This run uses the ASAP7 PDK with modified .lib files. The gates' delay, capacitance and power values were changed, so the results differ from those of the original ASAP7. The other PDK files (.lef, .gds, wire RC) are unchanged.

--- src/rtl/health_shield_tracker_pkg.sv ---
// Shared constants for the combat slice: stun codes, round state and winner encodings.
// Hit detection and the gameplay controllers import these same encodings.
package health_shield_tracker_pkg;

  typedef enum logic [1:0] {
    STUN_NONE  = 2'b00,
    STUN_HIT   = 2'b01,
    STUN_BLOCK = 2'b10,
    STUN_RSVD  = 2'b11
  } stun_e;

  typedef enum logic [1:0] {
    S_PLAY = 2'b00,
    S_KO   = 2'b01,
    S_DONE = 2'b10
  } game_state_e;

  typedef enum logic [1:0] {
    WIN_NONE = 2'b00,
    WIN_P1   = 2'b01,
    WIN_P2   = 2'b10,
    WIN_DRAW = 2'b11
  } winner_e;

  // Counter width for a modulo-n counter; never narrower than one bit.
  function automatic int unsigned cnt_width(input int unsigned n);
    return (n > 1) ? $clog2(n) : 1;
  endfunction

endpackage

--- src/rtl/health_shield_tracker_vitals.sv ---
// Per-player health/shield bookkeeping: stun edge detect, damage, block and shield regen.
// Next-state values are exported so the round FSM can resolve KO/time-out on the same edge.
module player_vitals
  import health_shield_tracker_pkg::*;
#(
  parameter int unsigned MAX_HEALTH          = 3,
  parameter int unsigned MAX_SHIELD          = 3,
  parameter int unsigned SHIELD_REGEN_FRAMES = 180
) (
  input  logic       logic_clk,
  input  logic       reset,
  input  logic       enable,
  input  logic       reload,
  input  logic [1:0] stunmode,
  output logic [2:0] health,
  output logic [2:0] shield,
  output logic [2:0] health_nxt,
  output logic [2:0] shield_nxt
);

  localparam int unsigned    RW         = cnt_width(SHIELD_REGEN_FRAMES);
  localparam logic [2:0]     H_INIT     = 3'(MAX_HEALTH);
  localparam logic [2:0]     S_MAX      = 3'(MAX_SHIELD);
  localparam logic [RW-1:0]  REGEN_LAST = RW'(SHIELD_REGEN_FRAMES - 1);

  logic [1:0]    prev_stun;
  logic [RW-1:0] regen_cnt;
  logic [RW-1:0] regen_nxt;
  logic          stun_event;
  logic          hit_ev;
  logic          block_ev;

  always_comb begin
    stun_event = (stunmode != STUN_NONE) && (stunmode != prev_stun);
    hit_ev     = enable && stun_event && (stunmode == STUN_HIT);
    block_ev   = enable && stun_event && (stunmode == STUN_BLOCK);
    health_nxt = health;
    shield_nxt = shield;
    regen_nxt  = regen_cnt;

    // A block with no shield left chips health like a hit.
    if (hit_ev || (block_ev && shield == '0))
      health_nxt = (health != '0) ? health - 3'd1 : '0;

    if (block_ev) begin
      if (shield != '0)
        shield_nxt = shield - 3'd1;
      regen_nxt = '0;
    end else if (enable) begin
      if (shield < S_MAX) begin
        if (regen_cnt == REGEN_LAST) begin
          shield_nxt = shield + 3'd1;
          regen_nxt  = '0;
        end else begin
          regen_nxt = regen_cnt + 1'b1;
        end
      end else begin
        regen_nxt = '0;
      end
    end
  end

  always_ff @(posedge logic_clk) begin
    if (!reset || reload) begin
      health    <= H_INIT;
      shield    <= S_MAX;
      regen_cnt <= '0;
      prev_stun <= STUN_NONE;
    end else begin
      health    <= health_nxt;
      shield    <= shield_nxt;
      regen_cnt <= regen_nxt;
      prev_stun <= stunmode;
    end
  end

endmodule

--- src/rtl/health_shield_tracker.sv ---
// Round lifecycle for a two-player match: vitals per player, round timer,
// KO/time-out resolution and the controller freeze, all on the 60 Hz frame clock.
module health_shield_tracker
  import health_shield_tracker_pkg::*;
#(
  parameter int unsigned MAX_HEALTH          = 3,
  parameter int unsigned MAX_SHIELD          = 3,
  parameter int unsigned SHIELD_REGEN_FRAMES = 180,
  parameter int unsigned FRAMES_PER_SEC      = 60,
  parameter int unsigned ROUND_SECONDS       = 99,
  parameter int unsigned KO_HOLD_FRAMES      = 120
) (
  input  logic       logic_clk,
  input  logic       reset,
  input  logic       start,
  input  logic [1:0] stunmode1,
  input  logic [1:0] stunmode2,
  output logic [2:0] health1,
  output logic [2:0] health2,
  output logic [2:0] shield1,
  output logic [2:0] shield2,
  output logic [6:0] time_left,
  output logic [1:0] game_state,
  output logic [1:0] winner,
  output logic       freeze
);

  localparam int unsigned   FW         = cnt_width(FRAMES_PER_SEC);
  localparam int unsigned   KW         = cnt_width(KO_HOLD_FRAMES);
  localparam logic [FW-1:0] FRAME_LAST = FW'(FRAMES_PER_SEC - 1);
  localparam logic [KW-1:0] KO_LAST    = KW'(KO_HOLD_FRAMES - 1);
  localparam logic [6:0]    T_INIT     = 7'(ROUND_SECONDS);

  game_state_e   state, state_nxt;
  winner_e       win_q, win_nxt;
  logic [FW-1:0] frame_cnt;
  logic [KW-1:0] ko_cnt;
  logic [6:0]    time_nxt;
  logic [2:0]    h1_nxt, h2_nxt, s1_nxt, s2_nxt;
  logic          play, reload, frame_wrap;

  assign play   = (state == S_PLAY);
  assign reload = (state == S_DONE) && start;

  player_vitals #(
    .MAX_HEALTH         (MAX_HEALTH),
    .MAX_SHIELD         (MAX_SHIELD),
    .SHIELD_REGEN_FRAMES(SHIELD_REGEN_FRAMES)
  ) u_p1 (
    .logic_clk (logic_clk),
    .reset     (reset),
    .enable    (play),
    .reload    (reload),
    .stunmode  (stunmode1),
    .health    (health1),
    .shield    (shield1),
    .health_nxt(h1_nxt),
    .shield_nxt(s1_nxt)
  );

  player_vitals #(
    .MAX_HEALTH         (MAX_HEALTH),
    .MAX_SHIELD         (MAX_SHIELD),
    .SHIELD_REGEN_FRAMES(SHIELD_REGEN_FRAMES)
  ) u_p2 (
    .logic_clk (logic_clk),
    .reset     (reset),
    .enable    (play),
    .reload    (reload),
    .stunmode  (stunmode2),
    .health    (health2),
    .shield    (shield2),
    .health_nxt(h2_nxt),
    .shield_nxt(s2_nxt)
  );

  always_comb begin
    frame_wrap = play && (frame_cnt == FRAME_LAST);
    time_nxt   = (frame_wrap && time_left != '0) ? time_left - 7'd1 : time_left;
  end

  always_ff @(posedge logic_clk) begin
    if (!reset || reload) begin
      frame_cnt <= '0;
      time_left <= T_INIT;
      ko_cnt    <= '0;
    end else begin
      if (play)
        frame_cnt <= frame_wrap ? '0 : frame_cnt + 1'b1;
      time_left <= time_nxt;
      ko_cnt    <= (state == S_KO && ko_cnt != KO_LAST) ? ko_cnt + 1'b1 : '0;
    end
  end

  // KO is checked before time-out so a simultaneous expiry resolves as a KO.
  always_comb begin
    state_nxt = state;
    win_nxt   = win_q;
    case (state)
      S_PLAY: begin
        if (h1_nxt == '0 || h2_nxt == '0) begin
          state_nxt = S_KO;
          if (h1_nxt == '0 && h2_nxt == '0) win_nxt = WIN_DRAW;
          else if (h2_nxt == '0)            win_nxt = WIN_P1;
          else                              win_nxt = WIN_P2;
        end else if (time_nxt == '0) begin
          state_nxt = S_KO;
          if (h1_nxt > h2_nxt)      win_nxt = WIN_P1;
          else if (h1_nxt < h2_nxt) win_nxt = WIN_P2;
          else if (s1_nxt > s2_nxt) win_nxt = WIN_P1;
          else if (s1_nxt < s2_nxt) win_nxt = WIN_P2;
          else                      win_nxt = WIN_DRAW;
        end
      end
      S_KO: begin
        if (ko_cnt == KO_LAST)
          state_nxt = S_DONE;
      end
      S_DONE: begin
        if (start) begin
          state_nxt = S_PLAY;
          win_nxt   = WIN_NONE;
        end
      end
      default: begin
        state_nxt = S_PLAY;
        win_nxt   = WIN_NONE;
      end
    endcase
  end

  always_ff @(posedge logic_clk) begin
    if (!reset) begin
      state <= S_PLAY;
      win_q <= WIN_NONE;
    end else begin
      state <= state_nxt;
      win_q <= win_nxt;
    end
  end

  assign game_state = state;
  assign winner     = win_q;
  assign freeze     = (state != S_PLAY);

endmodule
--- config.mk ---
export PLATFORM = asap7
export DESIGN_NAME = health_shield_tracker
export DESIGN_NICKNAME = d
export VERILOG_FILES = /design/src/rtl/health_shield_tracker_pkg.sv /design/src/rtl/health_shield_tracker_vitals.sv /design/src/rtl/health_shield_tracker.sv
export SDC_FILE = /design/constraint.sdc
export NUM_CORES = 1
export LEC_CHECK = 0
export BC_NLDM_LIB_FILES = /design/modified/asap7sc7p5t_AO_RVT_FF_nldm_211120.lib /design/modified/asap7sc7p5t_INVBUF_RVT_FF_nldm_220122.lib /design/modified/asap7sc7p5t_OA_RVT_FF_nldm_211120.lib /design/modified/asap7sc7p5t_SIMPLE_RVT_FF_nldm_211120.lib /design/modified/asap7sc7p5t_SEQ_RVT_FF_nldm_220123.lib
export BUFFER_PORTS_ARGS = -buffer_cell BUFx2_ASAP7_75t_R
export CORE_MARGIN = 2
export CORE_UTILIZATION = 37
export CORNER = BC
export DETAILED_ROUTE_END_ITERATION = 8
export GPL_ROUTABILITY_DRIVEN = 0
export MAX_ROUTING_LAYER = M5
export PLACE_DENSITY = 0.63
export REMOVE_ABC_BUFFERS = 1
export SYNTH_ARGS = -nofsm -noshare
export SYNTH_HDL_FRONTEND = slang
export SYNTH_SLANG_ARGS = --single-unit
--- constraint.sdc ---
# times in ps, capacitances in fF
create_clock -name logic_clk -period 440 [get_ports logic_clk]
set_input_delay 88 -clock logic_clk [delete_from_list [all_inputs] [get_ports logic_clk]]
set_output_delay 88 -clock logic_clk [all_outputs]
set_load 1 [all_outputs]
--- asap7_excerpts/config.mk ---
# Excerpt of asap7/config.mk
# A value set with ?= is a default, which the design's own settings replace.
export DONT_USE_CELLS          = *x1p*_ASAP7* *xp*_ASAP7*
export DONT_USE_CELLS          += SDF* ICG*
export IO_PLACER_H             ?= M4
export IO_PLACER_V             ?= M5
export MIN_ROUTING_LAYER       ?= M2
export MIN_CLK_ROUTING_LAYER   ?= M4
export MAX_ROUTING_LAYER       ?= M7
--- asap7_excerpts/tech.lef ---
# Excerpt of asap7/lef/asap7_tech_1x_201209.lef
LAYER M1
  TYPE ROUTING ;
  DIRECTION VERTICAL ;
  PITCH 0.036 ;
  WIDTH 0.018 ;
END M1
LAYER M2
  TYPE ROUTING ;
  DIRECTION HORIZONTAL ;
  WIDTH 0.018 ;
  PITCH 0.045 0.036 ;
END M2
LAYER M3
  TYPE ROUTING ;
  DIRECTION VERTICAL ;
  PITCH 0.036 ;
  WIDTH 0.018 ;
END M3
LAYER M4
  TYPE ROUTING ;
  DIRECTION HORIZONTAL ;
  PITCH 0.048 ;
  WIDTH 0.024 ;
END M4
LAYER M5
  TYPE ROUTING ;
  DIRECTION VERTICAL ;
  PITCH 0.048 ;
  WIDTH 0.024 ;
END M5
LAYER M6
  TYPE ROUTING ;
  DIRECTION HORIZONTAL ;
  PITCH 0.064 ;
  WIDTH 0.032 ;
END M6
LAYER M7
  TYPE ROUTING ;
  DIRECTION VERTICAL ;
  PITCH 0.064 ;
  WIDTH 0.032 ;
  TYPE ROUTING ;
  DIRECTION VERTICAL ;
END M7
# Excerpt of asap7/lef/asap7sc7p5t_28_R_1x_220121a.lef
SITE asap7sc7p5t
  CLASS CORE ;
  SIZE 0.054 BY 0.270 ;
END asap7sc7p5t
--- asap7_excerpts/setRC.tcl ---
# Excerpt of asap7/setRC.tcl
# Resistance in kohm and capacitance in fF, per um of wire. Final timing uses extracted values instead.
set_layer_rc -layer M2 -resistance 4.62311E-02 -capacitance 1.84542E-01
set_layer_rc -layer M3 -resistance 3.63251E-02 -capacitance 1.53955E-01
set_layer_rc -layer M4 -resistance 2.03083E-02 -capacitance 1.89434E-01
set_layer_rc -layer M5 -resistance 1.93005E-02 -capacitance 1.71593E-01
set_layer_rc -layer M6 -resistance 1.18619E-02 -capacitance 1.76146E-01
set_layer_rc -layer M7 -resistance 1.25311E-02 -capacitance 1.47030E-01
set_wire_rc -signal -resistance 3.23151E-02 -capacitance 1.73323E-01
set_wire_rc -clock -resistance 5.13971E-02 -capacitance 1.44549E-01
--- asap7_excerpts/modified/cells.lib ---
/* modified .lib (not the original values) */
/* Excerpt of the modified library that the flow read. Cells: for some kinds of gate, the type with
   the most instances after synthesis of run 1. It also covers part of the worst setup path after
   layout of run 1. Some of that path's arcs have their delay table, with only the index points near
   the path's slews and loads. Where several tables fit an arc's edges, the slowest sets its delay;
   tables that set no delay on this path are left out. The other tables are samples, cut to their
   first index points. Units and nominal conditions, the same in each file, are given once. Other
   cells, attributes and tables are omitted. */
/* /design/modified/asap7sc7p5t_AO_RVT_FF_nldm_211120.lib (modified) */
library (asap7sc7p5t_AO_RVT_FF_nldm_211120) {
  delay_model : table_lookup;
  capacitive_load_unit (1,ff);
  leakage_power_unit : "1pW";
  time_unit : "1ps";
  voltage_unit : "1V";
  nom_voltage : 0.77;
  lu_table_template (delay_template_7x7_x1) {
    variable_1 : input_net_transition;
    variable_2 : total_output_net_capacitance;
  }
  cell (AO21x1_ASAP7_75t_R) {
    area : 0.08748;
    leakage_power () {
      value : 66.4322;
    }
    pin (Y) {
      direction : output;
      function : "(A1 * A2) + (B)";
    }
    pin (A1) {
      direction : input;
      capacitance : 0.589008;
      rise_capacitance : 0.589008;
      fall_capacitance : 0.581017;
    }
    pin (A2) {
      direction : input;
      capacitance : 0.602464;
      rise_capacitance : 0.602464;
      fall_capacitance : 0.602301;
    }
    pin (B) {
      direction : input;
      capacitance : 0.60274;
      rise_capacitance : 0.595477;
      fall_capacitance : 0.60274;
    }
  }
  cell (AOI211x1_ASAP7_75t_R) {
    area : 0.17496;
    pin (Y) {
      direction : output;
      function : "(!A1 * !B * !C) + (!A2 * !B * !C)";
      timing () {
        related_pin : "C";
        timing_sense : negative_unate;
        timing_type : combinational;
        when : "(!A1 * A2 * !B)";
        cell_rise (delay_template_7x7_x1) {
          index_1 ("10, 20");
          index_2 ("0.72, 1.44");
          values ( \
            "8.04893, 10.3633", \
            "10.0388, 12.7027" \
          );
        }
      }
    }
    pin (A1) {
      direction : input;
      capacitance : 0.869981;
      rise_capacitance : 0.861745;
      fall_capacitance : 0.869981;
    }
    pin (A2) {
      direction : input;
      capacitance : 0.94715;
      rise_capacitance : 0.932128;
      fall_capacitance : 0.94715;
    }
    pin (B) {
      direction : input;
      capacitance : 0.926319;
      rise_capacitance : 0.910824;
      fall_capacitance : 0.926319;
    }
    pin (C) {
      direction : input;
      capacitance : 1.0067;
      rise_capacitance : 1.0067;
      fall_capacitance : 1.00513;
    }
  }
}
/* /design/modified/asap7sc7p5t_INVBUF_RVT_FF_nldm_220122.lib (modified) */
library (asap7sc7p5t_INVBUF_RVT_FF_nldm_211120) {
  lu_table_template (delay_template_7x7_x1) {
    variable_1 : input_net_transition;
    variable_2 : total_output_net_capacitance;
  }
  cell (BUFx2_ASAP7_75t_R) {
    area : 0.0729;
    leakage_power () {
      value : 83.4995;
    }
    pin (Y) {
      direction : output;
      function : "A";
      timing () {
        related_pin : "A";
        timing_sense : positive_unate;
        timing_type : combinational;
        cell_rise (delay_template_7x7_x1) {
          index_1 ("5, 10");
          index_2 ("1.44, 2.88, 5.76");
          values ( \
            "11.5497, 13.6312, 17.3222", \
            "12.9375, 15.0137, 18.7069" \
          );
        }
      }
    }
    pin (A) {
      direction : input;
      capacitance : 0.698221;
      rise_capacitance : 0.698221;
      fall_capacitance : 0.697814;
    }
  }
  cell (INVx1_ASAP7_75t_R) {
    area : 0.04374;
    leakage_power () {
      value : 32.6162;
    }
    pin (Y) {
      direction : output;
      function : "!A";
    }
    pin (A) {
      direction : input;
      capacitance : 0.779436;
      rise_capacitance : 0.779393;
      fall_capacitance : 0.779436;
    }
  }
  cell (INVx4_ASAP7_75t_R) {
    area : 0.08748;
    pin (Y) {
      direction : output;
      function : "!A";
      timing () {
        related_pin : "A";
        timing_sense : negative_unate;
        timing_type : combinational;
        cell_fall (delay_template_7x7_x1) {
          index_1 ("20, 40, 80");
          index_2 ("11.52, 23.04, 46.08");
          values ( \
            "10.4243, 15.4961, 25.2433", \
            "13.5117, 19.866, 29.9709", \
            "17.3098, 25.8832, 38.7334" \
          );
        }
      }
    }
    pin (A) {
      direction : input;
      capacitance : 2.95636;
      rise_capacitance : 2.95636;
      fall_capacitance : 2.95216;
    }
  }
}
/* /design/modified/asap7sc7p5t_OA_RVT_FF_nldm_211120.lib (modified) */
library (asap7sc7p5t_OA_RVT_FF_nldm_211120) {
  lu_table_template (delay_template_7x7_x1) {
    variable_1 : input_net_transition;
    variable_2 : total_output_net_capacitance;
  }
  cell (OA21x2_ASAP7_75t_R) {
    area : 0.10206;
    leakage_power () {
      value : 147.991;
    }
    pin (Y) {
      direction : output;
      function : "(A1 * B) + (A2 * B)";
    }
    pin (A1) {
      direction : input;
      capacitance : 0.599806;
      rise_capacitance : 0.591816;
      fall_capacitance : 0.599806;
    }
    pin (A2) {
      direction : input;
      capacitance : 0.629035;
      rise_capacitance : 0.629035;
      fall_capacitance : 0.628968;
    }
    pin (B) {
      direction : input;
      capacitance : 0.617231;
      rise_capacitance : 0.617231;
      fall_capacitance : 0.610374;
    }
  }
  cell (OAI21x1_ASAP7_75t_R) {
    area : 0.11664;
    pin (Y) {
      direction : output;
      function : "(!A1 * !A2) + (!B)";
      timing () {
        related_pin : "A1";
        timing_sense : negative_unate;
        timing_type : combinational;
        cell_fall (delay_template_7x7_x1) {
          index_1 ("20, 40, 80");
          index_2 ("1.44, 2.88, 5.76");
          values ( \
            "6.26285, 8.53433, 12.5105", \
            "7.53284, 10.196, 14.7843", \
            "9.04939, 12.5007, 18.0429" \
          );
        }
      }
    }
    pin (A1) {
      direction : input;
      capacitance : 1.20203;
      rise_capacitance : 1.20203;
      fall_capacitance : 1.18817;
    }
    pin (A2) {
      direction : input;
      capacitance : 1.04655;
      rise_capacitance : 1.04528;
      fall_capacitance : 1.04655;
    }
    pin (B) {
      direction : input;
      capacitance : 1.33752;
      rise_capacitance : 1.33692;
      fall_capacitance : 1.33752;
    }
  }
}
/* /design/modified/asap7sc7p5t_SIMPLE_RVT_FF_nldm_211120.lib (modified) */
library (asap7sc7p5t_SIMPLE_RVT_FF_nldm_250407) {
  lu_table_template (delay_template_7x7) {
    variable_1 : input_net_transition;
    variable_2 : total_output_net_capacitance;
  }
  power_lut_template (power_template_7x7) {
    variable_1 : input_transition_time;
    variable_2 : total_output_net_capacitance;
  }
  cell (AND3x1_ASAP7_75t_R) {
    area : 0.08748;
    cell_leakage_power : 38.0446;
    leakage_power () {
      value : 38.0446;
    }
    pin (Y) {
      direction : output;
      function : "(A * B * C)";
      internal_power () {
        related_pin : "C";
        rise_power (power_template_7x7) {
          index_1 ("5, 10, 20");
          index_2 ("0.72, 1.44, 2.88");
          values ( \
            "0.412822, 0.424033, 0.437562", \
            "0.40065, 0.411739, 0.42531", \
            "0.389356, 0.396611, 0.408699" \
          );
        }
      }
    }
    pin (A) {
      direction : input;
      capacitance : 0.705588;
      rise_capacitance : 0.704616;
      fall_capacitance : 0.705588;
    }
    pin (B) {
      direction : input;
      capacitance : 0.661443;
      rise_capacitance : 0.661443;
      fall_capacitance : 0.649378;
    }
    pin (C) {
      direction : input;
      capacitance : 0.69705;
      rise_capacitance : 0.69705;
      fall_capacitance : 0.684156;
    }
  }
  cell (AND5x1_ASAP7_75t_R) {
    area : 0.11664;
    pin (Y) {
      direction : output;
      function : "(A * B * C * D * E)";
      timing () {
        related_pin : "D";
        timing_sense : positive_unate;
        timing_type : combinational;
        cell_rise (delay_template_7x7) {
          index_1 ("10, 20");
          index_2 ("5.76, 11.52");
          values ( \
            "31.4515, 42.9234", \
            "32.4048, 43.862" \
          );
        }
      }
    }
    pin (A) {
      direction : input;
      capacitance : 0.611043;
      rise_capacitance : 0.609027;
      fall_capacitance : 0.611043;
    }
    pin (B) {
      direction : input;
      capacitance : 0.562722;
      rise_capacitance : 0.562722;
      fall_capacitance : 0.551781;
    }
    pin (C) {
      direction : input;
      capacitance : 0.561196;
      rise_capacitance : 0.561196;
      fall_capacitance : 0.549279;
    }
    pin (D) {
      direction : input;
      capacitance : 0.560848;
      rise_capacitance : 0.560848;
      fall_capacitance : 0.548278;
    }
    pin (E) {
      direction : input;
      capacitance : 0.605237;
      rise_capacitance : 0.605237;
      fall_capacitance : 0.591729;
    }
  }
  cell (MAJx2_ASAP7_75t_R) {
    area : 0.13122;
    cell_leakage_power : 108.554;
    leakage_power () {
      value : 108.554;
    }
    pin (Y) {
      direction : output;
      function : "(A * B) + (A * C) + (B * C)";
      timing () {
        related_pin : "A";
        timing_sense : positive_unate;
        timing_type : combinational;
        cell_rise (delay_template_7x7) {
          index_1 ("5, 10");
          index_2 ("1.44, 2.88");
          values ( \
            "18.4204, 21.2703", \
            "20.0213, 22.8668" \
          );
        }
      }
    }
    pin (A) {
      direction : input;
      capacitance : 0.627085;
      rise_capacitance : 0.627085;
      fall_capacitance : 0.626794;
    }
    pin (B) {
      direction : input;
      capacitance : 1.18816;
      rise_capacitance : 1.17767;
      fall_capacitance : 1.18816;
    }
    pin (C) {
      direction : input;
      capacitance : 1.02321;
      rise_capacitance : 1.02078;
      fall_capacitance : 1.02321;
    }
  }
  cell (NAND2x1_ASAP7_75t_R) {
    area : 0.08748;
    cell_leakage_power : 68.6414;
    leakage_power () {
      value : 68.6414;
    }
    pin (Y) {
      direction : output;
      function : "(!A) + (!B)";
      timing () {
        related_pin : "A";
        timing_sense : negative_unate;
        timing_type : combinational;
        cell_rise (delay_template_7x7) {
          index_1 ("5, 10, 20");
          index_2 ("0.72, 1.44, 2.88");
          values ( \
            "6.1264, 7.70819, 10.7829", \
            "7.42124, 9.01248, 12.1082", \
            "9.7125, 11.6058, 14.8236" \
          );
        }
      }
      internal_power () {
        related_pin : "B";
        rise_power (power_template_7x7) {
          index_1 ("5, 10");
          index_2 ("0.72, 1.44, 2.88");
          values ( \
            "0.352229, 0.3851, 0.415177", \
            "0.321254, 0.349773, 0.382945" \
          );
        }
      }
    }
    pin (A) {
      direction : input;
      capacitance : 1.45662;
      rise_capacitance : 1.45662;
      fall_capacitance : 1.41117;
    }
    pin (B) {
      direction : input;
      capacitance : 1.45874;
      rise_capacitance : 1.45657;
      fall_capacitance : 1.45874;
    }
  }
  cell (NOR2x1_ASAP7_75t_R) {
    area : 0.08748;
    cell_leakage_power : 43.1205;
    leakage_power () {
      value : 43.1205;
    }
    pin (Y) {
      direction : output;
      function : "(!A * !B)";
    }
    pin (A) {
      direction : input;
      capacitance : 1.32912;
      rise_capacitance : 1.28436;
      fall_capacitance : 1.32912;
    }
    pin (B) {
      direction : input;
      capacitance : 1.34711;
      rise_capacitance : 1.34711;
      fall_capacitance : 1.34472;
    }
  }
  cell (NOR3x1_ASAP7_75t_R) {
    area : 0.16038;
    pin (Y) {
      direction : output;
      function : "(!A * !B * !C)";
      timing () {
        related_pin : "A";
        timing_sense : negative_unate;
        timing_type : combinational;
        cell_rise (delay_template_7x7) {
          index_1 ("40, 80, 160");
          index_2 ("1.44, 2.88, 5.76");
          values ( \
            "17.6596, 24.2186, 34.919", \
            "22.0181, 30.6192, 44.3469", \
            "27.553, 38.6082, 56.3444" \
          );
        }
      }
    }
    pin (A) {
      direction : input;
      capacitance : 1.75098;
      rise_capacitance : 1.75098;
      fall_capacitance : 1.74523;
    }
    pin (B) {
      direction : input;
      capacitance : 1.70372;
      rise_capacitance : 1.64361;
      fall_capacitance : 1.70372;
    }
    pin (C) {
      direction : input;
      capacitance : 1.65578;
      rise_capacitance : 1.58914;
      fall_capacitance : 1.65578;
    }
  }
  cell (OR3x1_ASAP7_75t_R) {
    area : 0.08748;
    cell_leakage_power : 53.1489;
    leakage_power () {
      value : 53.1489;
    }
    pin (Y) {
      direction : output;
      function : "(A) + (B) + (C)";
      timing () {
        related_pin : "C";
        timing_sense : positive_unate;
        timing_type : combinational;
        cell_fall (delay_template_7x7) {
          index_1 ("20, 40, 80");
          index_2 ("5.76, 11.52, 23.04");
          values ( \
            "31.0612, 42.6964, 65.3959", \
            "33.4947, 45.1742, 67.8911", \
            "37.2189, 49.0039, 71.831" \
          );
        }
      }
    }
    pin (A) {
      direction : input;
      capacitance : 0.869414;
      rise_capacitance : 0.869414;
      fall_capacitance : 0.867781;
    }
    pin (B) {
      direction : input;
      capacitance : 0.815539;
      rise_capacitance : 0.799942;
      fall_capacitance : 0.815539;
    }
    pin (C) {
      direction : input;
      capacitance : 0.859536;
      rise_capacitance : 0.842107;
      fall_capacitance : 0.859536;
    }
  }
  cell (XNOR2x2_ASAP7_75t_R) {
    area : 0.16038;
    cell_leakage_power : 135.841;
    leakage_power () {
      value : 135.841;
    }
    pin (Y) {
      direction : output;
      function : "(A * B) + (!A * !B)";
      timing () {
        related_pin : "B";
        timing_sense : non_unate;
        timing_type : combinational;
        cell_rise (delay_template_7x7) {
          index_1 ("20, 40");
          index_2 ("1.44, 2.88, 5.76");
          values ( \
            "27.3082, 29.8446, 34.403", \
            "31.3421, 33.8811, 38.4419" \
          );
        }
      }
    }
    pin (A) {
      direction : input;
      capacitance : 1.03895;
      rise_capacitance : 1.0328;
      fall_capacitance : 1.03895;
    }
    pin (B) {
      direction : input;
      capacitance : 0.973766;
      rise_capacitance : 0.973766;
      fall_capacitance : 0.881488;
    }
  }
}
/* /design/modified/asap7sc7p5t_SEQ_RVT_FF_nldm_220123.lib (modified) */
library (asap7sc7p5t_SEQ_RVT_FF_nldm_220123) {
  lu_table_template (delay_template_7x7) {
    variable_1 : input_net_transition;
    variable_2 : total_output_net_capacitance;
  }
  power_lut_template (passive_power_template_7x1) {
    variable_1 : input_transition_time;
  }
  cell (DFFHQNx1_ASAP7_75t_R) {
    area : 0.2916;
    leakage_power () {
      value : 173.303;
    }
    pin (QN) {
      direction : output;
      function : "IQN";
      timing () {
        related_pin : "CLK";
        timing_sense : non_unate;
        timing_type : rising_edge;
        cell_rise (delay_template_7x7) {
          index_1 ("10, 20, 40, 80");
          index_2 ("5.76, 11.52");
          values ( \
            "32.9898, 42.892", \
            "34.5891, 44.4824", \
            "36.8886, 46.7818", \
            "39.8808, 49.7677" \
          );
        }
      }
    }
    pin (CLK) {
      direction : input;
      capacitance : 0.668173;
      rise_capacitance : 0.662335;
      fall_capacitance : 0.668173;
      internal_power () {
        when : "(!D * !QN)";
        fall_power (passive_power_template_7x1) {
          index_1 ("5, 10, 20");
          values ( \
            "1.31389, 1.30328, 1.29384" \
          );
        }
      }
    }
    pin (D) {
      direction : input;
      capacitance : 0.795328;
      rise_capacitance : 0.795328;
      fall_capacitance : 0.792648;
    }
    ff (IQN,IQNN) {
      clocked_on : "CLK";
      next_state : "!D";
    }
  }
}
Results with the modified .lib:
; ---- Yosys cells after proc, flatten, opt, wreduce, memory -nomap -nowiden
; Index checks and enable logic that the tools add are counted.
[op_classes]
n_addsub = 11
n_reduce_logical = 39
mux = 34
n_eq_ne = 16
bitwise = 2
n_lt_le_gt_ge = 6
[ops]
columns = operator, count
row1 = 2-to-1 mux 3 bit, 14
row2 = 2-to-1 mux 8 bit, 4
row3 = 2-to-1 mux 2 bit, 11
row4 = "adder 8 x 1 -> 8 bit, second input constant", 2
row5 = "equality test 8 bit, second input constant", 2
row6 = logical AND 1 bit, 15
row7 = logical NOT 3 bit, 4
row8 = case mux 2 bit (3 select lines), 2
row9 = nonzero test 3 bit, 4
row10 = "subtractor 3 x 1 -> 3 bit, second input constant", 4
row11 = "adder 7 x 1 -> 7 bit, second input constant", 1
row12 = "equality test 7 bit, second input constant", 1
row13 = logical NOT 7 bit, 1
row14 = 2-to-1 mux 7 bit, 1
row15 = "!= test 7 bit, second input constant", 1
row16 = nonzero test 7 bit, 1
row17 = "subtractor 7 x 1 -> 7 bit, second input constant", 1
row18 = "adder 3 x 1 -> 3 bit, second input constant", 2
row19 = "adder 6 x 1 -> 6 bit, second input constant", 1
row20 = "equality test 2 x 1 -> 1 bit, second input constant", 3
row21 = "equality test 2 bit, second input constant", 3
row22 = "equality test 6 bit, second input constant", 1
row23 = > comparator 3 bit, 2
row24 = "less-than comparator 3 x 2 -> 1 bit, second input constant", 2
row25 = 14 further kinds, 25
[totals]
wordCells = 121
input_bits = 7
out_inout_bits = 24
reg_bits = 56

; ---- Depth between registers and ports, before layout
; Gate-level depths: netlist of run 1.
[depth]
word_depth = 13
mapped_depth = 11
depth_no_buf = 9

; ---- Modules after synthesis
; From an unflattened synthesis of run 1, not the netlist that was laid out.
[hier_totals]
hier_cells = 368
area_unflattened_um2 = 46.262
[modules_own_cells]
columns = mod, instances, cells_per_inst, area_each_um2, seq_area_each_um2
row1 = player_vitals, 2, 97, 12.466, 4.666
row2 = health_shield_tracker, 1, 174, 21.331, 6.998

; ---- Worst setup path after synthesis of run 1
; No wires, ideal clock.
[synth_timing]
path_kind = input port to flip-flop
startpoint = in stunmode1[1]
endpoint = reg win_q[1] (netlist: winner[1])
required_time_ps = 430.7
path_stages = 8
path_slack_ps = 199.6
arrival_ps = 231.0
path_buffers = 0
path_cell_list = INVx1 -> AOI211x1 -> AND5x1 -> NOR2x1 -> NOR3x1 -> MAJx2 -> AO211x2 -> AO31x2
[synth_via]
elab_chain_len = 13
word_cells_on_any_way = 27
[synth_lines]
columns = item, line_no
row1 = from (decl), health_shield_tracker.sv:16  ; input logic [1:0] stunmode1,
row2 = != test 2 bit / nonzero test 2 bit (equally long branches), health_shield_tracker_vitals.sv:34  ; stun_event = (stunmode != STUN_NONE) && (stunmode != prev_stun);
row3 = logical AND 1 bit, health_shield_tracker_vitals.sv:34
row4 = logical AND 1 bit, "health_shield_tracker_vitals.sv:35, health_shield_tracker_vitals.sv:36"
row5 = logical AND 1 bit, health_shield_tracker_vitals.sv:36  ; block_ev = enable && stun_event && (stunmode == STUN_BLOCK);
row6 = logical AND 1 bit, health_shield_tracker_vitals.sv:42  ; if (hit_ev || (block_ev && shield == '0))
row7 = logical OR 1 bit, health_shield_tracker_vitals.sv:42
row8 = 2-to-1 mux 3 bit, health_shield_tracker_vitals.sv:42
row9 = less-than comparator 3 bit, health_shield_tracker.sv:109  ; else if (h1_nxt < h2_nxt) win_nxt = WIN_P2;
row10 = 2-to-1 mux 2 bit, health_shield_tracker.sv:109
row11 = 2-to-1 mux 2 bit, health_shield_tracker.sv:108  ; if (h1_nxt > h2_nxt) win_nxt = WIN_P1;
row12 = 2-to-1 mux 2 bit, health_shield_tracker.sv:106  ; end else if (time_nxt == '0) begin
row13 = 2-to-1 mux 2 bit, health_shield_tracker.sv:101  ; if (h1_nxt == '0 || h2_nxt == '0) begin
row14 = case mux 2 bit (3 select lines), health_shield_tracker.sv:99  ; case (state)
row15 = to (signal assigned), health_shield_tracker.sv:138  ; win_q <= win_nxt;
row16 = to (decl), health_shield_tracker.sv:35  ; winner_e win_q, win_nxt;
; Several ways; a longest one is shown, not always the timed one. The select of a mux whose other input is x is not followed.
; A chain may end at the register's enable or synchronous reset.

; ---- Worst setup path after layout of run 1
[layout_timing]
startpoint = reg state[1] (netlist: game_state[1])
endpoint = reg win_q[0] (netlist: winner[0])
[layout_via]
elab_chain_len = 12
word_cells_on_any_way = 44
[layout_lines]
columns = item, line_no
row1 = from (decl), health_shield_tracker.sv:34  ; game_state_e state, state_nxt;
row2 = from (signal assigned), health_shield_tracker.sv:137  ; state <= state_nxt;
row3 = logical NOT 2 bit, "health_shield_tracker.sv:42, health_shield_tracker.sv:99"
row4 = logical AND 1 bit, "health_shield_tracker_vitals.sv:35, health_shield_tracker_vitals.sv:36"
row5 = logical AND 1 bit, health_shield_tracker_vitals.sv:36
row6 = 2-to-1 mux 3 bit / logical AND 1 bit (equally long branches), "health_shield_tracker_vitals.sv:45, health_shield_tracker_vitals.sv:42"
row7 = less-than comparator 3 bit / logical OR 1 bit (equally long branches), "health_shield_tracker.sv:111, health_shield_tracker_vitals.sv:42"
row8 = 2-to-1 mux 1 bit / 2-to-1 mux 3 bit (equally long branches), "health_shield_tracker.sv:111, health_shield_tracker_vitals.sv:42"
row9 = 2-to-1 mux 2 bit / less-than comparator 3 bit (equally long branches), "health_shield_tracker.sv:110, health_shield_tracker.sv:109"
row10 = 2-to-1 mux 2 bit, health_shield_tracker.sv:109
row11 = 2-to-1 mux 2 bit, health_shield_tracker.sv:108
row12 = 2-to-1 mux 2 bit, health_shield_tracker.sv:106
row13 = 2-to-1 mux 2 bit, health_shield_tracker.sv:101
row14 = case mux 2 bit (3 select lines), health_shield_tracker.sv:99
; Several ways; a longest one is shown, not always the timed one. The select of a mux whose other input is x is not followed.

; ---- Cells and area after synthesis of run 1, for the excerpt's cell types
[synth_cell_usage]
columns = cell, count, area_um2
row1 = DFFHQNx1, 56, 16.330
row2 = INVx1, 43, 1.881
row3 = NAND2x1, 31, 2.712
row4 = AND3x1, 29, 2.537
row5 = OR3x1, 17, 1.487
row6 = OA21x2, 16, 1.633
row7 = AO21x1, 12, 1.050
row8 = NOR2x1, 12, 1.050
row9 = OAI21x1, 11, 1.283
row10 = XNOR2x2, 6, 0.962
row11 = BUFx2, 6, 0.437
row12 = AOI211x1, 5, 0.875
row13 = NOR3x1, 4, 0.642
row14 = AND5x1, 4, 0.467
row15 = MAJx2, 1, 0.131
row16 = INVx4, 1, 0.087
row17 = types not in the excerpt (25), 99, 12.028
row18 = total, 353, 45.592

; ---- Cell delays on the worst setup path of the routed design of run 1
; With extracted wires. A load is pins plus wire; the timer also models wire resistance, so a delay can differ from the table's value at that load.
[layout_launch]
path_kind = flip-flop to flip-flop
launch_clock_arrival_ps = 42.0
[layout_path_arcs]
columns = cell, arc, edges, input_wire_delay_ps, in_slew_ps, fanout, output_load_fF, cell_delay_ps
row1 = DFFHQNx1, CLK->QN, rise->rise, 0.0, 24.4, 6, 7.45, 37.7
row2 = AND2x4, A->Y, rise->rise, 0.5, 33.0, 18, 20.38, 20.7
row3 = INVx4, A->Y, rise->fall, 4.0, 29.7, 18, 18.21, 14.1
row4 = OR3x1, C->Y, fall->fall, 2.2, 24.1, 12, 12.43, 43.7
row5 = NOR3x1, A->Y, fall->rise, 2.3, 59.4, 3, 2.70, 26.3
row6 = XNOR2x2, B->Y, rise->rise, 0.2, 37.3, 2, 2.22, 32.1
row7 = AND5x1, D->Y, rise->rise, 0.2, 13.3, 3, 3.34, 26.7
row8 = OAI21x1, A1->Y, rise->fall, 0.6, 20.1, 2, 2.62, 8.0
row9 = AOI211x1, C->Y, fall->rise, 0.3, 11.4, 1, 1.14, 9.7
row10 = AO211x2, B->Y, rise->rise, 0.2, 14.3, 1, 0.90, 15.5
[layout_capture]
arrival_ps = 287.1
required_time_ps = 478.0
path_slack_ps = 190.9

Results with the modified .lib:
==> summary.txt, run 1 <==
Final layout
  • Layout cell share with drive strength beyond 1: 32.11%
  • Final std cells w/o fill: 463
  • Design area: 50.21 um^2
  • # nets final: 389
  • Filler cells: 592
  • Area grow syn2layout: 10.14%
  • ANT cells: 0

Yosys
  • Synth warnings: 1
  • Area contributors post-synth: DFFHQNx1, NAND2x1, AND3x1
  • Post-synth top cells: DFFHQNx1, INVx1, NAND2x1, AND3x1, AND2x2
  • Count leader, synth: DFFHQNx1
  • #FFs+latches synth: 56
  • Most used flip-flop cell after synthesis: DFFHQNx1
  • Sequential fraction of the synthesis area: 35.82%
  • Yosys top cell by area: DFFHQNx1
  • Synth Instances: 353
  • Mapped Area: 45.59 um^2
  • Syn_area_per_cell: 0.1292 um^2
  • Netlist cell types: 41
  • Share of the synthesized area in the top cell type: 35.82%
  • Ys async rst share: 0%

CTS
  • H-tree levels: 2
  • # resized after CTS: 0
  • CTS tree: done
  • CTS Root Cell: BUFx4
  • Clk Latency, worst-skew pair: 43 ps
  • Num CTS Buffers: 5
  • Post-CTS setup buffers: 0
  • Clock Tree Buf Depth: 2
  • Reg clk slew, reported paths: 25 ps
  • Clock sink count: 56
  • Hold_buf cts: 0

Drt
  • M3 wire len: 394 um
  • WL/cell: 1.778 um
  • Routed M2 length: 346 um
  • Vias: 3,092
  • M4 WL: 60 um
  • # DRC: 0
  • Drt total wl: 823 um
  • DR vias/cell: 6.678
  • Initial DRT Pass Iterations: 3
  • Initial drt markers: 54
  • Final ANT Viol Nets: 0

Timing
  • Fmax: 4014 MHz
  • Final Hold Vio Count: 0
  • Slew HR: 76.55%
  • # setup viols final: 0
  • TNS Setup: 0 ps
  • Hold WS: 26.56 ps
  • Skew final: 3.366 ps
  • RSZ-0062 raised after global routing: false
  • Slew Viols, Final: 0
  • Slew @ Worst Pin: 75.04 ps
  • Period utilization: 56.62%
  • Min Tclk post-route: 249.1 ps

Worst setup path
  • FF-to-FF setup slack: 191 ps
  • Critical path peak fanout: 18
  • CP cell instances: AND2x4, INVx4, OR3x1, NOR3x1, XNOR2x2, AND5x1, OAI21x1, AOI211x1, AO211x2
  • R2r endpoint: winner[0]$_SDFFE_PN0P_
  • Worst path bufs/invs: 1
  • Worst R2R Path Depth: 9
  • Startpoint Class: flop
  • Reg2reg start: game_state[1]$_SDFFE_PN0P_
  • Worst Setup EP: winner[0]$_SDFFE_PN0P_
  • Critical Path Stages: 9
  • Critical Path RT: 478 ps
  • Crit-path slowest cell: OR3x1
  • Signal arrival time at the worst endpoint: 287 ps
  • Setup CP Type: flop to flop
  • Critical Path Start: game_state[1]$_SDFFE_PN0P_
  • Top delay family on crit path: simple AND/OR/NAND/NOR gates
  • Crit-path max cell delay: 44 ps
  • Worst setup EP type: flop

Power
  • PD cells: 10,350 nW/um^2
  • P_leak: 30.67 nW
  • Maximum VDD drop: 0.003508 V

Placement
  • Dpl cells: 455
  • Placed instance area: 49.44 um^2
  • PortBufs: 30
  • DP HPWL: 624.7 um

Min path
  • Hold path depth: 1
  • Worst hold-check path type: flop to flop

Global routing
  • Number of global-route vias before repair: 2,998
  • Gr usage total: 5.746%
  • Congestion Overflow GR: 0
  • Largest net degree at the start of global routing: 25
  • Global-route wire length before repair: 1354 um

Die
  • Starting Density: 38.32%
  • Row Count: 40
  • Ports: 31
  • Chip width: 15.10 um
  • DIE AREA: 228.0 um^2
  • Core Region: 119.0 um^2
  • Die Ht: 15.10 um

Flow run
  • Max Cap Viol: 0

Outcome
  • Outcome: finished, final reports clean
==> layout by cell type (no fill, tap or decap), types with 2 or more instances in the layout <==
cell,n
AOI211x1,5
AND3x1,29
OAI22x1,6
AO211x2,4
XNOR2x1,2
OA22x2,5
NAND2x1,31
OR4x1,6
OAI21x1,11
AOI21x1,5
NOR3x1,4
DFFHQNx1,56
AND5x1,4
BUFx2,30
NOR2x1,12
XOR2x2,2
OA21x2,16
AO21x1,12
XNOR2x2,6
OR3x1,17
NAND3x1,3
AND2x2,24
INVx1,43
OR2x2,9
OR5x1,6
AND4x1,6
OA211x2,9
BUFx4,5
INVx4,4
==> sequential cells by signal, indices dropped and copies added (netlist names) <==
| name | flops |
|---|---|
| u_p2.regen_cnt | 8 |
| ko_cnt | 7 |
| u_p1.shield | 3 |
| game_state | 2 |
| time_left | 7 |
| winner | 2 |
| u_p1.prev_stun | 2 |
| u_p1.health | 3 |
| frame_cnt | 6 |
| u_p1.regen_cnt | 8 |
| u_p2.shield | 3 |
| u_p2.prev_stun | 2 |
| u_p2.health | 3 |
==> worst reg2reg max path, stage delays in order, from the launching register on <==
cell and delay (ps):
DFFHQNx1 38, AND2x4 21, INVx4 18, OR3x1 46, NOR3x1 29, XNOR2x2 32, AND5x1 27, OAI21x1 9
AOI211x1 10, AO211x2 16
==> worst min path at each step <==
stage,endpoint,startpoint
floorplan,u_p2.regen_cnt[7]$_SDFFE_PP0P_,u_p2.regen_cnt[7]$_SDFFE_PP0P_
global placement,u_p2.regen_cnt[7]$_SDFFE_PP0P_,u_p2.regen_cnt[7]$_SDFFE_PP0P_
detailed placement,u_p2.regen_cnt[7]$_SDFFE_PP0P_,u_p2.regen_cnt[7]$_SDFFE_PP0P_
CTS,u_p2.regen_cnt[7]$_SDFFE_PP0P_,u_p2.regen_cnt[7]$_SDFFE_PP0P_
global route,u_p2.regen_cnt[7]$_SDFFE_PP0P_,u_p2.regen_cnt[7]$_SDFFE_PP0P_
finish,u_p2.regen_cnt[7]$_SDFFE_PP0P_,u_p2.regen_cnt[7]$_SDFFE_PP0P_
==> metal layers <==
metal	track usage [%]	share of wire [%]	up-vias
M6	-	0	0
M3	8.668	48	108
M5	1.088	2.6	0
M2	9.853	42	1676
M7	-	0	-
M4	1.853	7.3	23
M1	-	-	1285
==> stage by stage <==
step	util (%)	power (mW)	worst slack (ps)
final	42.21	0.5199	190.9
after global routing	42.21	0.5307	180.3
after CTS	42.21	0.5219	193.4
after detailed placement	41.56	0.4231	180.0
after global placement	41.56	0.4226	181.4
after floorplan	-	0.4150	199.6
==> cell families after synthesis <==
| logic type | Yosys count | share of synthesized area, % |
|---|---|---|
| buffers and inverters | 52 | 5.788 |
| AOI/OAI and AO/OA | 77 | 21.71 |
| adders and majority gates | 1 | 0.2878 |
| DFF | 56 | 35.82 |
| xor gates and xnor gates | 11 | 3.965 |
| and+or+nand+nor | 156 | 32.43 |
==> cell type report <==
cell class | instances | area (um^2) | area share (%)
inverter | 44 | 1.968 | 3.920
clock inverter | 3 | 0.2624 | 0.5226
clock buffer | 5 | 0.5103 | 1.016
sequential | 56 | 16.33 | 32.52
tap | 80 | 2.333 | 4.646
multi-input combinational | 245 | 26.62 | 53.02
timing repair buffer | 30 | 2.187 | 4.355
==> power breakdown <==
group,switching (mW),internal (mW)
Combinational,0.0256,0.0263
Sequential,0.00554,0.351
Clock,0.0799,0.0312
Total,0.111,0.409
Power figures use the tool's default switching activity.
==> run 2, diff against run 1 <==
Settings changed: PLACE_DENSITY 0.63 to 0.65.
Clock period 440 ps to 200 ps, I/O delays scaled along.
Results with the modified .lib:
==> run 2 against run 1 <==
Via count is 4.9% higher; cell count grew 8.2%; core utilization grew 3.6 points; combinational power rose to 2.5 times the previous value; highest routed layer unchanged; critical endpoint is now winner[1]$_SDFFE_PN0P_; worst setup slack worse by 190 ps; design area is 8.5% higher; sequential share of layout area fell by 2.5 points; register-to-register slack got worse by 190 ps; sequential cell count stayed put; fmax grew 26%.
==> summary.txt, run 2 (synthesis gave the netlist of run 1 again) <==
Die
  • Core Region: 119.0 um^2
  • Die Ht: 15.10 um
  • Starting Density: 38.32%
  • DIE AREA: 228.0 um^2
  • Row Count: 40
  • Ports: 31
  • Chip width: 15.10 um

Min path
  • Worst Hold Launch: stunmode2[1]
  • Hold path depth: 2
  • Hold EP: u_p2.prev_stun[1]$_SDFF_PP0_
  • Worst hold-check path type: primary input to flop

Power
  • Sequential fraction of design power: 63.3%
  • Switching Fraction: 21.13%
  • P_leak: 35.98 nW
  • Comb power frac: 10.7%
  • Maximum VDD drop: 0.009765 V
  • PD cells: 22,690 nW/um^2
  • P_sw: 0.2612 mW
  • Int Pwr: 0.9752 mW
  • Part of the power in the clock network: 26.0%

CTS
  • CTS tree: done
  • Reg clk slew, reported paths: 26 ps
  • Num CTS Buffers: 5
  • Clk Latency, worst-skew pair: 46 ps
  • H-tree levels: 2
  • Hold_buf cts: 0
  • CTS Root Cell: BUFx4
  • Clock Tree Buf Depth: 2
  • Clock sink count: 56

Timing
  • Min Tclk post-route: 197.5 ps
  • RSZ-0062 raised after global routing: true
  • Skew final: 5.182 ps
  • Final Hold Vio Count: 0
  • # setup viols final: 0
  • Fmax: 5064 MHz
  • Slew Viols, Final: 0
  • Slew HR: 78.23%
  • Hold WS: 8.101 ps
  • TNS Setup: 0 ps
  • Slew @ Worst Pin: 69.65 ps
  • Period utilization: 98.73%

Drt
  • DR vias/cell: 6.477
  • Drt total wl: 855 um
  • M4 WL: 63 um
  • Vias: 3,245
  • Routed M2 length: 357 um
  • M3 wire len: 412 um
  • Initial DRT Pass Iterations: 2
  • WL/cell: 1.707 um
  • # DRC: 0
  • Initial drt markers: 53
  • Final ANT Viol Nets: 0

Final layout
  • Design area: 54.50 um^2
  • ANT cells: 0
  • Final std cells w/o fill: 501
  • # nets final: 427
  • Filler cells: 590
  • Most frequent cells in the layout: DFFHQNx1, INVx1, BUFx3
  • Layout cell share with drive strength beyond 1: 39.19%
  • Most common cell after layout, fill and taps aside: DFFHQNx1
  • Largest regs: u_p1.regen_cnt x8, u_p2.regen_cnt x8
  • Post-layout util: 45.81%
  • Area grow syn2layout: 19.54%

Global routing
  • M3 Track Usage GR: 9.165%
  • Congestion Overflow GR: 0
  • Gr usage total: 5.973%
  • Global-route wire length before repair: 1406 um
  • Most Crowded Layer GR: M2
  • Largest net degree at the start of global routing: 20
  • M4 usage: 2.214%
  • Number of global-route vias before repair: 3,132
  • M2 usage: 9.859%

Worst setup path
  • FF-to-FF setup slack: 3 ps
  • Signal arrival time at the worst endpoint: 237 ps
  • Worst setup EP type: flop
  • Setup CP Type: flop to flop
  • Reg2reg start: game_state[0]$_SDFFE_PN0P_
  • R2r endpoint: winner[1]$_SDFFE_PN0P_
  • Startpoint Class: flop
  • Critical path peak fanout: 7
  • Critical Path RT: 240 ps
  • Worst R2R Path Depth: 9

Placement
  • DP HPWL: 669.1 um
  • Placed instance area: 52.71 um^2
  • PortBufs: 30
  • Dpl cells: 491

Flow run
  • Max Cap Viol: 0

Outcome
  • Outcome: finished, final reports clean
run 2: how the worst max path moves through the flow:
stage	endpoint	cells after the start	startpoint	slack [ps]
global placement	winner[1]$_SDFFE_PN0P_	9	stunmode1[1]	-0.3
finish	winner[1]$_SDFFE_PN0P_	9	game_state[0]$_SDFFE_PN0P_	3
global route	winner[1]$_SDFFE_PN0P_	9	u_p1.regen_cnt[4]$_SDFFE_PP0P_	-3
detailed placement	winner[1]$_SDFFE_PN0P_	9	stunmode1[1]	-3
CTS	winner[0]$_SDFFE_PN0P_	8	u_p1.regen_cnt[5]$_SDFFE_PP0P_	0.02
floorplan	winner[0]$_SDFFE_PN0P_	9	game_state[1]$_SDFFE_PN0P_	-25
run 2: power by group through the flow:
| stage | Sequential (mW) | Combinational, mW | Clock, mW |
|---|---|---|---|
| 5_1_grt | 0.783 | 0.137 | 0.341 |
| 2_1_floorplan | 0.815 | 0.0982 | 0 |
| 4_1_cts | 0.782 | 0.130 | 0.328 |
| 6_report | 0.783 | 0.132 | 0.322 |
| 3_3_place_gp | 0.813 | 0.129 | 0 |
| 3_5_place_dp | 0.813 | 0.130 | 0 |
run 2: through the flow:
stage	power [mW]	worst slack, ps
after floorplan	0.9129	-24.71
after global placement	0.9420	-0.3458
after detailed placement	0.9432	-3.111
after CTS	1.241	0.01604
after global routing	1.261	-2.924
final	1.236	2.536
run 2: final cells by class:
| cell class | instances | area, um^2 | area share [%] |
|---|---|---|---|
| timing repair buffer | 68 | 5.657 | 10.38 |
| tap | 80 | 2.333 | 4.280 |
| inverter | 44 | 1.968 | 3.612 |
| clock buffer | 6 | 0.9477 | 1.739 |
| clock inverter | 2 | 0.4228 | 0.7758 |
| multi-input combinational | 245 | 26.83 | 49.22 |
| sequential | 56 | 16.34 | 29.99 |
run 2: timing repair:
item,in CTS,in global routing
endpoints found under the setup margin,1,2
setup buffers,0,2
pin swaps,0,9
gates resized for setup,2,3
run 2: critical path, cell delays in order (launching register included):
cell,delay (ps)
DFFHQNx1,32
AND2x4,14
INVx4,6
OR5x1,35
OA221x2,18
AOI211x1,19
XOR2x1,22
AND4x1,17
AO211x2,14
AO31x2,12
run 2: per-layer routing:
layer	part of all wire, %	vias to the layer above
M5	2.3	0
M2	42	1755
M7	0	-
M4	7.4	18
M6	0	0
M3	48	112
M1	-	1360
